**config.mk**
```make
export PLATFORM = ihp-sg13g2
export DESIGN_NAME = pilha_dados_flat
export DESIGN_NICKNAME = d
export VERILOG_FILES = /design/src/rtl/pilha_dados_if.sv /design/src/rtl/pilha_dados.sv /design/src/flat_wrapper.sv
export SDC_FILE = /design/constraint.sdc
export NUM_CORES = 1
export LEC_CHECK = 0
export BUFFER_PORTS_ARGS = -buffer_cell sg13g2_buf_2
export CAP_MARGIN = 20
export CELL_PAD_IN_SITES_DETAIL_PLACEMENT = 1
export CELL_PAD_IN_SITES_GLOBAL_PLACEMENT = 2
export CORE_MARGIN = 35
export CORE_UTILIZATION = 47
export DETAILED_ROUTE_END_ITERATION = 16
export PLACE_DENSITY = 0.93
export RECOVER_POWER = 25
export SLEW_MARGIN = 25
export SYNTH_ARGS = -nofsm -noshare
export SYNTH_HDL_FRONTEND = slang
export SYNTH_SLANG_ARGS = --single-unit
```
**constraint.sdc**
```tcl
create_clock -name clock -period 2.2 [get_ports clock]
set_input_delay 0.33 -clock clock [delete_from_list [all_inputs] [get_ports clock]]
set_output_delay 0.33 -clock clock [all_outputs]
set_load 0.005 [all_outputs]
```
**src/rtl/pilha_dados_if.sv**
```systemverilog
// Interface bundle between the control unit and the operand stack.
// The master modport is the control side; the slave modport is the stack.
interface pilha_dados_if #(
    parameter int WIDTH = 16,
    parameter int AW    = 4
);
    logic             pilha_en;
    logic             pilha_wren;
    logic             controle_pilha;
    logic [WIDTH-1:0] data_pilha;
    logic [WIDTH-1:0] ula_res;
    logic [WIDTH-1:0] data_out;
    logic [WIDTH-1:0] topo;
    logic [AW:0]      count;
    logic             vazia;
    logic             cheia;
    logic             erro;

    modport master (
        output pilha_en, pilha_wren, controle_pilha, data_pilha, ula_res,
        input  data_out, topo, count, vazia, cheia, erro
    );

    modport slave (
        input  pilha_en, pilha_wren, controle_pilha, data_pilha, ula_res,
        output data_out, topo, count, vazia, cheia, erro
    );
endinterface

```
**src/rtl/pilha_dados.sv**
```systemverilog
// Operand stack for the 16-bit stack processor: push/pop register array with top-of-stack status.
// Define PILHA_CHECK_EN to reject overflow/underflow and raise a sticky erro; otherwise the stack wraps.
module pilha_dados #(
    parameter int WIDTH = 16,
    parameter int DEPTH = 16,
    parameter int AW    = $clog2(DEPTH)
) (
    input  logic             clock,
    input  logic             reset,
    pilha_dados_if.slave     bus
);
    localparam logic [AW:0] CNT_FULL = (AW+1)'(DEPTH);
    localparam logic [AW:0] CNT_ONE  = (AW+1)'(1);

    logic [WIDTH-1:0] mem [DEPTH];
    logic [AW-1:0]    sp_p0;
    logic [AW-1:0]    sp_dec;
    logic [AW:0]      cnt_p0;
    logic [WIDTH-1:0] pop_data_p1;
    logic [WIDTH-1:0] push_src;
    logic             is_full;
    logic             is_empty;
    logic             push_req;
    logic             pop_req;
    logic             do_push;
    logic             do_pop;

    assign sp_dec   = sp_p0 - AW'(1);
    assign is_full  = (cnt_p0 == CNT_FULL);
    assign is_empty = (cnt_p0 == '0);
    assign push_req = bus.pilha_en & bus.pilha_wren;
    assign pop_req  = bus.pilha_en & ~bus.pilha_wren;
    assign push_src = bus.controle_pilha ? bus.ula_res : bus.data_pilha;

`ifdef PILHA_CHECK_EN
    assign do_push = push_req & ~is_full;
    assign do_pop  = pop_req & ~is_empty;
`else
    assign do_push = push_req;
    assign do_pop  = pop_req;
`endif

    // Stage p0 -> p1: pointer, occupancy and popped word; count saturates so wrap mode keeps 0..DEPTH
    always_ff @(posedge clock) begin
        if (!reset) begin
            sp_p0       <= '0;
            cnt_p0      <= '0;
            pop_data_p1 <= '0;
        end else if (do_push) begin
            sp_p0 <= sp_p0 + AW'(1);
            if (!is_full) cnt_p0 <= cnt_p0 + CNT_ONE;
        end else if (do_pop) begin
            sp_p0       <= sp_dec;
            pop_data_p1 <= mem[sp_dec];
            if (!is_empty) cnt_p0 <= cnt_p0 - CNT_ONE;
        end
    end

    // Storage is never cleared; a push coinciding with reset is dropped.
    always_ff @(posedge clock) begin
        if (reset && do_push) mem[sp_p0] <= push_src;
    end

`ifdef PILHA_CHECK_EN
    logic erro_p1;

    always_ff @(posedge clock) begin
        if (!reset)
            erro_p1 <= 1'b0;
        else if ((push_req & is_full) | (pop_req & is_empty))
            erro_p1 <= 1'b1;
    end

    assign bus.erro = erro_p1;
`else
    assign bus.erro = 1'b0;
`endif

    assign bus.data_out = pop_data_p1;
    assign bus.topo     = is_empty ? '0 : mem[sp_dec];
    assign bus.count    = cnt_p0;
    assign bus.vazia    = is_empty;
    assign bus.cheia    = is_full;
endmodule
```
**src/flat_wrapper.sv**
```systemverilog
// flat-port wrapper written by rule: the top's interface ports become plain ports
module pilha_dados_flat 
#(
    parameter int WIDTH = 16,
    parameter int DEPTH = 16,
    parameter int AW    = $clog2(DEPTH)
)
  (clock, reset, bus_pilha_en, bus_pilha_wren, bus_controle_pilha, bus_data_pilha, bus_ula_res, bus_data_out, bus_topo, bus_count, bus_vazia, bus_cheia, bus_erro);
  pilha_dados_if #(.WIDTH(WIDTH), .AW(AW)) bus_i ();
  input  logic clock;
  input  logic reset;
  input wire logic [$bits(bus_i.pilha_en)-1:0] bus_pilha_en;
  input wire logic [$bits(bus_i.pilha_wren)-1:0] bus_pilha_wren;
  input wire logic [$bits(bus_i.controle_pilha)-1:0] bus_controle_pilha;
  input wire logic [$bits(bus_i.data_pilha)-1:0] bus_data_pilha;
  input wire logic [$bits(bus_i.ula_res)-1:0] bus_ula_res;
  output wire logic [$bits(bus_i.data_out)-1:0] bus_data_out;
  output wire logic [$bits(bus_i.topo)-1:0] bus_topo;
  output wire logic [$bits(bus_i.count)-1:0] bus_count;
  output wire logic [$bits(bus_i.vazia)-1:0] bus_vazia;
  output wire logic [$bits(bus_i.cheia)-1:0] bus_cheia;
  output wire logic [$bits(bus_i.erro)-1:0] bus_erro;
  assign bus_i.pilha_en = bus_pilha_en;
  assign bus_i.pilha_wren = bus_pilha_wren;
  assign bus_i.controle_pilha = bus_controle_pilha;
  assign bus_i.data_pilha = bus_data_pilha;
  assign bus_i.ula_res = bus_ula_res;
  assign bus_data_out = bus_i.data_out;
  assign bus_topo = bus_i.topo;
  assign bus_count = bus_i.count;
  assign bus_vazia = bus_i.vazia;
  assign bus_cheia = bus_i.cheia;
  assign bus_erro = bus_i.erro;
  pilha_dados #(.WIDTH(WIDTH), .DEPTH(DEPTH), .AW(AW)) u_core (.clock(clock), .reset(reset), .bus(bus_i));
endmodule
```
==> summary.md, run 1 <==
| Metric | Value |
|---|---|
| Fillers | `3,261` |
| Share of cells above drive strength 1 | `17.4%` |
| Metal3 WL | `22,900 µm` |
| Die width | `300 µm` |
| Hold_sp | `reset` |
| Final WL | `53,600 µm` |
| Root Buffer | `buf_8` |
| Complex-gate fraction of the synthesized area | `13.7%` |
| Wl on Metal2 | `29,800 µm` |
| Mux contribution to synthesized area | `9.17%` |
| Post-DP HPWL | `41,600 µm` |
| Clock Tree Buf Depth | `3` |
| CP max FO | `8` |
| Final hold viol count | `0` |
| Clock transition at path regs | `0.03 ns` |
| Critical Path AT | `1.82 ns` |
| Status | `finished, final reports clean` |
| FF-to-FF Start | `u_core.sp_p0[1]` |
| # IOs | `77` |
| CP Capture Type | `primary output` |
| Worst hold-check path type | `in2reg` |
| Htree depth | `3` |
| First-pass GRT wire length | `81,000 µm` |
| Cell variety after synth | `36` |
| DR WL Metal4 | `831 µm` |
| GRT overflow | `0` |
| First drt pass iteration count | `4` |
| Seq/Total Area, Yosys | `55.3%` |
| End of the worst hold path | `u_core.sp_p0[0]` |
| Static Leakage | `1.41 µW` |
| Max-slew violations | `0` |
| Mapped Avg Cell Area | `20.1 µm²` |
| Post-synthesis simple-gate area fraction | `15.3%` |
| Cells after synthesis | `1,240` |
| Hold-fix buffers, CTS | `0` |
| Ys Warns | `1` |
| GP Congestion | `0.514` |
| Pins over their fanout limit | `0` |
| Vias per cell | `5.88` |
| Final #Nets | `1,759` |
| Antenna Cells | `0` |
| DRC viols | `0` |
| R2r endpoint | `u_core.mem[14][3]` |
| Area fraction of the dominant cell type after synthesis | `55.3%` |
| Power Total | `15,800 µW` |
| Initial antenna violation count | `0` |
| Crit path required time | `1.87 ns` |
| Peak supply drop | `6.58 mV` |
| Top post-synthesis cells by area | `dfrbpq_1, mux4_1, a21oi_1, nor2_1, a21oi_2` |
| Total GRT Usage | `7.69%` |
| Routed wire per std cell | `31.1 µm` |
| Area leader, netlist | `dfrbpq_1` |
| Final setup vio count | `0` |
| Vias in the first global route | `10,968` |
| Synth Flop Type | `dfrbpq_1` |
| R2R cell count | `8` |
| Unrepaired setup endpoints after global routing | `true` |
| CTS tree | `built` |
| Main combinational cell family by area after synthesis | `simple AND/OR/NAND/NOR gates` |
| Max_slew headroom | `78.1%` |
| Crit path time final | `2.15 ns` |
| Largest net degree at the start of global routing | `9` |
| Final worst path period share | `97.7%` |
| Post-DRT Antenna Nets | `0` |
| Max_cap viols | `0` |
| Clock sink total | `281` |
| Mapped cell area | `0.0249 mm²` |
| Routed via count | `10,144` |
| Port Buf Inserts | `75` |
| Flop2flop setup slack | `0.21 ns` |
| Initial core utilization | `47.7%` |
| Rows | `60` |
| Fin Clk Skew | `0.0150 ns` |
| Flops & latches, synth | `281` |
| Skew-Pair Late Insertion Delay | `0.31 ns` |
| Worst hold slack | `0.253 ns` |
| Pwr/cell area | `528 mW/mm²` |
| CP Class | `reg2out` |
| Area Overhead vs Synth | `19.9%` |
| Maximum clock frequency | `465 MHz` |
| Hold path depth | `2` |
| CTS buffer count | `45` |
| Top layer in use | `Metal5` |
| Commonest non-fill, non-tap cells in the layout | `dfrbpq_1, tiehi, nor2_1, a21oi_1, buf_1` |
| XOR/XNOR Fraction of Synth Area | `0.700%` |
| Crit path launch type | `flop` |
| Die H | `300 µm` |
| DRT iter0 DRCs | `429` |
| Core area | `0.0521 mm²` |
| Die area | `0.0901 mm²` |
| Worst slew pin tran | `0.548 ns` |
| Tap Count | `0` |
==> worst max-delay path, cell delays in order, from the launching register on <==
cell and delay (ns):
dfrbpq_1 0.23, buf_2 0.17, buf_1 0.23, mux4_1 0.30, a22oi_1 0.18, nand3_1 0.20
nor2b_1 0.12, buf_2 0.08
==> where the power goes <==
| part | switching, µW | internal [µW] |
|---|---|---|
| clock network | 1530 | 3000 |
| registers | 472 | 8460 |
| logic | 1160 | 1150 |
| total | 3160 | 12600 |
==> area by class of cell <==
class / count / area (µm²) / share of cell area [%]
Multi-Input combinational cell: 837 / 9660 / 32.4
Sequential cell: 281 / 13800 / 46.1
Timing Repair Buffer: 270 / 2260 / 7.56
Clock inverter: 1 / 5.44 / 0.0182
Inverter: 5 / 30.8 / 0.103
Clock buffer: 50 / 2070 / 6.94
Tie cell: 282 / 2050 / 6.86
==> routing by layer <==
layer / global-route usage (%) / vias up
Metal5: 0 / -
Metal4: 0.0659 / 2
Metal1: - / 5287
Metal2: 19.4 / 4745
Metal3: 12.1 / 110
==> cell usage after synthesis, types with 3 or more instances <==
cell	number
dfrbpq_1	281
xor2_1	4
a21oi_1	204
nor3_1	3
nor3_2	4
o21ai_1	25
nand3_1	16
buf_1	22
or3_1	3
nand2_1	19
a22oi_1	17
nand2b_1	20
buf_4	20
xnor2_1	8
buf_8	21
mux2_1	4
nand4_1	21
a21oi_2	72
a221oi_1	5
and3_1	5
and2_1	15
nor2_2	68
mux4_1	58
inv_1	3
nor2b_1	52
nor4_1	3
nor2_1	205
buf_2	52
==> worst max path at each step <==
stage | from | end | slack (ns) | cells after the start
floorplan | u_core.sp_p0[0] | bus_topo[10] | 0.83 | 7
global placement | u_core.sp_p0[1] | u_core.mem[14][8] | 0.23 | 8
detailed placement | u_core.sp_p0[1] | u_core.mem[14][3] | 0.17 | 8
CTS | u_core.sp_p0[0] | bus_topo[6] | 0.002 | 8
global route | u_core.sp_p0[1] | bus_topo[7] | -0.06 | 9
finish | u_core.sp_p0[1] | bus_topo[11] | 0.05 | 7
==> cells by family after synthesis <==
kind of cell    Yosys count
mux                      62
flops                   281
simple gates            438
xor+xnor                 12
compound gates          325
other cells               2
buf+inv                 120
==> what timing repair did <==
action                                  CTS  global route
pin swaps                                 0             8
resized for setup                         9            14
setup buffers                             0            14
endpoints found under the setup margin   14            16
==> stage by stage <==
step	util (%)	area, µm²	setup slack [ns]	TNS [ns]	instances
after detailed placement	53.0	27600	0.166	0	1661
after global routing	57.2	29800	-0.0552	-0.219	1726
after CTS	57.0	29700	0.00242	0	1712
after global placement	53.0	27600	0.227	0	1661
after floorplan	-	26900	0.835	0	1520
final	57.2	29800	0.0505	0	1726
==> state kept, by name, indices dropped and copies added, names as in the netlist <==
register	cells
u_core.mem	256
u_core.bus.data_out	16
u_core.bus.count	5
u_core.sp_p0	4
Note: power is estimated with default switching activity, not from simulation.
==> run 2: changes to the inputs <==
- PLACE_DENSITY: 0.93 -> unset
- PLACE_DENSITY_LB_ADDON: unset -> 0.1
==> summary.md, run 2 (synthesis results as in run 1) <==
| Metric | Value |
|---|---|
| Status | `finished, final reports clean` |
| Commonest non-fill, non-tap cells in the layout | `tiehi, dfrbpq_1, nor2_1, a21oi_1, buf_1` |
| Hold-fix buffers, CTS | `0 (unchanged)` |
| CP Class | `reg2out` |
| Vias in the first global route | `10,883 (-0.77%)` |
| Port Buf Inserts | `75 (unchanged)` |
| Final #Nets | `1,749 (-0.57%)` |
| End of the worst hold path | `u_core.bus.data_out[12]` |
| Final worst path period share | `93.8% (-3.9 points)` |
| Routed via count | `10,081 (-0.62%)` |
| Die width | `300 µm (unchanged)` |
| Critical Path AT | `1.73 ns (-0.09 ns)` |
| Initial core utilization | `47.7% (unchanged)` |
| Vias per cell | `5.87 (about the same)` |
| Clock Tree Buf Depth | `3 (unchanged)` |
| Commonest non-fill, non-tap cell in the layout | `tiehi` |
| DRC viols | `0 (unchanged)` |
| Crit path required time | `1.87 ns (about the same)` |
| Hold path depth | `3 (+1)` |
| CTS tree | `built` |
| Htree depth | `3 (unchanged)` |
| CP Capture Type | `primary output` |
| Max_slew headroom | `71.6% (-6.5 points)` |
| Non-filler cells in the finished layout | `1,716 (-0.58%)` |
| Final WL | `54,400 µm (+1.4%)` |
| Max-slew violations | `0 (unchanged)` |
| Rows | `60 (unchanged)` |
| Metal3 WL | `24,200 µm (+5.5%)` |
| Clock transition at path regs | `0.03 ns (about the same)` |
| Die H | `300 µm (unchanged)` |
| Tap Count | `0 (unchanged)` |
| Clock sink total | `281 (unchanged)` |
| Antenna Cells | `0 (unchanged)` |
| Final hold viol count | `0 (unchanged)` |
| GP Congestion | `0.513 (-0.29%)` |
| Post-DRT Antenna Nets | `0 (unchanged)` |
| DRT iter0 DRCs | `386 (-10%)` |
| Pwr/cell area | `531 mW/mm² (+0.53%)` |
| Root Buffer | `buf_8` |
| Wl on Metal2 | `29,600 µm (-0.85%)` |
| Worst hold slack | `0.267 ns (+0.0135 ns)` |
| CTS buffer count | `45 (unchanged)` |
| GRT overflow | `0 (unchanged)` |
| Biggest register | `u_core.mem` |
| Routed wire per std cell | `31.7 µm (+2.0%)` |
| Worst hold-check path type | `in2reg` |
| Largest register FFs | `256 (unchanged)` |
| Crit path launch type | `flop` |
| DR WL Metal4 | `628 µm (-24%)` |
| Largest net degree at the start of global routing | `9 (unchanged)` |
| Maximum clock frequency | `485 MHz (+4.2%)` |
| Static Leakage | `1.43 µW (+1.3%)` |
| Max_cap viols | `0 (unchanged)` |
| Share of cells above drive strength 1 | `16.0% (-1.4 points)` |
| Core area | `0.0521 mm² (unchanged)` |
| Post-DP HPWL | `42,500 µm (+2.2%)` |
| Final setup vio count | `0 (unchanged)` |
| Area Overhead vs Synth | `19.4%` |
| Pins over their fanout limit | `0 (unchanged)` |
| Skew-Pair Late Insertion Delay | `0.31 ns (about the same)` |
| Power Total | `15,800 µW (+0.16%)` |
| First-pass GRT wire length | `81,400 µm (+0.52%)` |
| Peak supply drop | `11.5 mV (+75%)` |
| Worst slew pin tran | `0.711 ns (+0.163 ns)` |
| Initial antenna violation count | `0 (unchanged)` |
| Flop2flop setup slack | `0.16 ns (-0.05 ns)` |
| Hold_sp | `reset` |
| CP max FO | `7 (-1)` |
| Die area | `0.0901 mm² (unchanged)` |
| Total GRT Usage | `7.81% (+0.12 points)` |
| Fin Clk Skew | `0.00908 ns (-0.00597 ns)` |
| Crit path time final | `2.06 ns (-0.0864 ns)` |
| FF-to-FF Start | `u_core.sp_p0[0]` |
| Placed cells | `1,657 (-0.24%)` |
| R2R cell count | `10 (+2)` |
| First drt pass iteration count | `4 (unchanged)` |
| R2r endpoint | `u_core.mem[3][4]` |
| # IOs | `77 (unchanged)` |
-- run 2: critical path, cell delays in order (launching register included) --
cell and delay [ns]:
dfrbpq_2 0.21, o21ai_1 0.20, and3_1 0.33, buf_2 0.18, a22oi_1 0.20, nand3_1 0.09
nor2b_1 0.11, buf_2 0.10
-- run 2: report_power, final --
group | switching, µW | internal, µW
Combinational | 1160 | 1160
Sequential | 447 | 8460
Clock | 1560 | 3000
Total | 3170 | 12600
-- run 2: routing by layer --
layer | global-route usage [%] | share of wire [%] | vias up
Metal1 | - | - | 5261
Metal2 | 19.3 | 54 | 4735
Metal3 | 12.6 | 44 | 83
Metal4 | 0 | 1.2 | 2
Metal5 | 0 | 0.0074 | -
-- run 2: layout make-up --
class                   count  area [µm²]
fillers                  3255       22400
inverters                   5        30.8
tie cells                 282        2050
clock inverters             1        5.44
repair buffers            260        2200
flip-flops and latches    281       13800
clock buffers              50        2070
multi-input cells         837        9600
-- run 2: how the worst max path moves through the flow --
| stage | startpoint | to | slack, ns | depth (start not counted) |
|---|---|---|---|---|
| detailed placement | u_core.sp_p0[0] | u_core.mem[13][12] | 0.24 | 8 |
| global placement | u_core.sp_p0[0] | bus_topo[15] | 0.27 | 6 |
| floorplan | u_core.sp_p0[0] | bus_topo[10] | 0.83 | 7 |
| CTS | u_core.sp_p0[1] | bus_topo[2] | 0.01 | 7 |
| global route | u_core.sp_p0[1] | bus_topo[13] | -0.008 | 7 |
| finish | u_core.sp_p0[1] | bus_topo[1] | 0.14 | 7 |
-- run 2: timing repair --
action                                  4_1_cts  5_1_grt
pin swaps                                     0        7
setup buffers                                 0        8
gates resized for setup                       5        7
endpoints found under the setup margin       11       14
-- run 2: per-stage QoR --
stage	util, %	setup WS (ns)	TNS (ns)	cell area (µm²)
global route	57.0	-0.00846	-0.0132	29700
finish	57.0	0.137	0	29700
global placement	53.1	0.269	0	27700
CTS	57.1	0.00960	0	29800
detailed placement	53.1	0.240	0	27700
floorplan	-	0.835	0	26900
==> run 3: changes to the inputs <==
- CAP_MARGIN: 20 -> 10
- CORE_UTILIZATION: 47 -> 35
- CTS_CLUSTER_DIAMETER: unset -> 50
==> summary.md, run 3 (synthesis results as in run 1) <==
| Metric | Value |
|---|---|
| CP max FO | `8 (+1)` |
| Root Buffer | `buf_8` |
| Pins over their fanout limit | `0 (unchanged)` |
| Final WL | `56,900 µm (+4.6%)` |
| Pwr/cell area | `566 mW/mm² (+6.7%)` |
| Vias per cell | `5.70 (-3.0%)` |
| Status | `finished, final reports clean` |
| Fillers | `4,551 (+40%)` |
| Sw Share | `20.1% (+0.056 points)` |
| CP max stage delay | `0.25 ns (-0.08 ns)` |
| Initial core utilization | `35.8% (-12 points)` |
| Die H | `337 µm (+12%)` |
| Clock Tree Buf Depth | `3 (unchanged)` |
| Commonest non-fill, non-tap cells in the layout | `tiehi, dfrbpq_1, nor2_1, a21oi_1, buf_1` |
| Internal Power | `14,100 µW (+12%)` |
| Critical Path AT | `1.73 ns (about the same)` |
| Power Total | `17,700 µW (+12%)` |
| Tap Count | `0 (unchanged)` |
| Port Buf Inserts | `75 (unchanged)` |
| Clock transition at path regs | `0.03 ns (about the same)` |
| GP Congestion | `0.498 (-3.0%)` |
| Antenna Cells | `0 (unchanged)` |
| Die area | `0.113 mm² (+26%)` |
| DRC viols | `0 (unchanged)` |
| Clock sink total | `281 (unchanged)` |
| Largest register FFs | `256 (unchanged)` |
| # IOs | `77 (unchanged)` |
| CTS buffer count | `64 (+42%)` |
| CP delay by family, top | `buffers and inverters` |
| Routed via count | `10,093 (+0.12%)` |
| Clock share of power | `36.6% (+7.7 points)` |
| Htree depth | `3 (unchanged)` |
| Final WS setup | `0.136 ns (-0.000718 ns)` |
| Biggest register | `u_core.mem` |
| Max_slew headroom | `78.1% (+6.4 points)` |
| CP Capture Type | `primary output` |
| CTS tree | `built` |
| Routed wire per std cell | `32.1 µm (+1.3%)` |
| Final #Nets | `1,768 (+1.1%)` |
| Crit path launch type | `flop` |
| GRT overflow | `0 (unchanged)` |
| CP max-delay cell | `mux4_1` |
| Die width | `337 µm (+12%)` |
| Final setup vio count | `0 (unchanged)` |
| First-pass GRT wire length | `84,700 µm (+4.1%)` |
| Share of cells above drive strength 1 | `20.2% (+4.2 points)` |
| Core area | `0.0695 mm² (+33%)` |
| Static Leakage | `2.45 µW (+72%)` |
| Setup TNS | `0 ns (unchanged)` |
| Largest net degree at the start of global routing | `9 (unchanged)` |
| CP Class | `reg2out` |
| Skew-Pair Late Insertion Delay | `0.35 ns (+0.04 ns)` |
| Post-DP HPWL | `43,800 µm (+2.9%)` |
| Fin Clk Skew | `0.00996 ns (+0.000884 ns)` |
| Crit path time final | `2.06 ns (+0.000718 ns)` |
| Net Sw Power | `3560 µW (+12%)` |
| Crit path top cell by count | `buf_4` |
| Maximum clock frequency | `485 MHz (about the same)` |
| Sequential Power Share | `50.4% (-6.0 points)` |
| Commonest non-fill, non-tap cell in the layout | `tiehi` |
| Final worst path period share | `93.8% (about the same)` |
| Placed Area | `0.0277 mm² (about the same)` |
| Vias in the first global route | `11,113 (+2.1%)` |
| Final non-filler cell area | `0.0312 mm² (+5.0%)` |
| Crit path buf inv count | `3 (+1)` |
| Peak supply drop | `7.88 mV (-32%)` |
| Worst hold-check path type | `in2reg` |
| Max-slew violations | `0 (unchanged)` |
| First drt pass iteration count | `4 (unchanged)` |
| Rows | `69 (+15%)` |
| Initial antenna violation count | `0 (unchanged)` |
| Total GRT Usage | `6.57% (-1.2 points)` |
| Crit path required time | `1.87 ns (about the same)` |
| Area Overhead vs Synth | `25.4%` |
| Max_cap viols | `0 (unchanged)` |
| DRT iter0 DRCs | `364 (-5.7%)` |
| Worst path cell trace | `buf_4 -> buf_4 -> mux4_1 -> a22oi_1 -> nand3_1 -> nor2b_1 -> buf_2` |
| Placement Setup Slack | `0.307 ns (+0.0674 ns)` |
| Final hold viol count | `0 (unchanged)` |
| Post-DRT Antenna Nets | `0 (unchanged)` |
| Combinational power share | `13.0% (-1.7 points)` |
| Worst slew pin tran | `0.549 ns (-0.162 ns)` |
[run 3: cell count changes in the layout (fill, tap and decap cells not counted), moves of 3 or more]
cell    delta
buf_2     +11
buf_16    +20
buf_4      +8
buf_8     +11
nor2_2    +13
nor3_1     -3
nor2_1    -13
inv_1     +14
buf_1     -25
inv_2     +11
nor3_2     +3
inv_4      +6
[run 3: final timing paths]
| kind | startpoint | endpoint | slack [ns] | depth (start not counted) |
|---|---|---|---|---|
| setup / recovery | u_core.sp_p0[0] | bus_topo[5] | 0.14 | 7 |
| hold / removal | bus_ula_res[5] | u_core.mem[14][5] | 0.23 | 3 |
| setup reg to reg | u_core.sp_p0[1] | u_core.mem[12][14] | 0.44 | 8 |
| hold reg to reg | u_core.mem[11][12] | u_core.mem[11][12] | 0.30 | 2 |
[run 3: cell type report]
type                    instances  area, µm²  area share [%]
inverters                       5       32.7           0.105
flip-flops and latches        281      13800            44.1
clock inverters                32        225           0.721
tie cells                     282       2050            6.56
clock buffers                  75       3080            9.85
multi-input cells             837       9670            31.0
repair buffers                260       2400            7.70
[run 3: power by group through the flow]
stage               clock [µW]  sequential, µW  combinational [µW]
floorplan                    0            8810                1760
global placement             0            8980                2270
detailed placement           0            8980                2310
CTS                       6540            8930                2330
global route              6770            9010                2590
finish                    6470            8920                2300
[run 3: per-layer routing]
| layer | vias to the layer above | global-route usage [%] | routed length (µm) |
|---|---|---|---|
| Metal3 | 44 | 11.4 | 27000 |
| Metal1 | 5357 | - | - |
| Metal2 | 4692 | 15.2 | 29400 |
| Metal4 | 0 | 0 | 456 |
| Metal5 | - | 0 | 0 |
[run 3: worst register-to-register path: stages (launching register included)]
cell      delay [ns]
dfrbpq_2        0.21
buf_1           0.15
inv_2           0.10
nand4_1         0.32
nor2_2          0.19
buf_1           0.29
buf_1           0.24
nor2_1          0.07
a21oi_1         0.07
[run 3: timing repair]
item / 4_1_cts / 5_1_grt
hold buffers: 0 / 0
setup buffers: 5 / 9
gates resized for setup: 7 / 23
setup endpoints to repair: 11 / 16
pin swaps: 3 / 12
[run 3: per-stage QoR]
step                utilization (%)  instances  hold WS, ns
finish                         44.9       1772        0.232
global route                   44.9       1772        0.202
CTS                            44.8       1763        0.193
detailed placement             39.9       1651        0.294
global placement               39.9       1651        0.292
floorplan                         -       1520        0.279
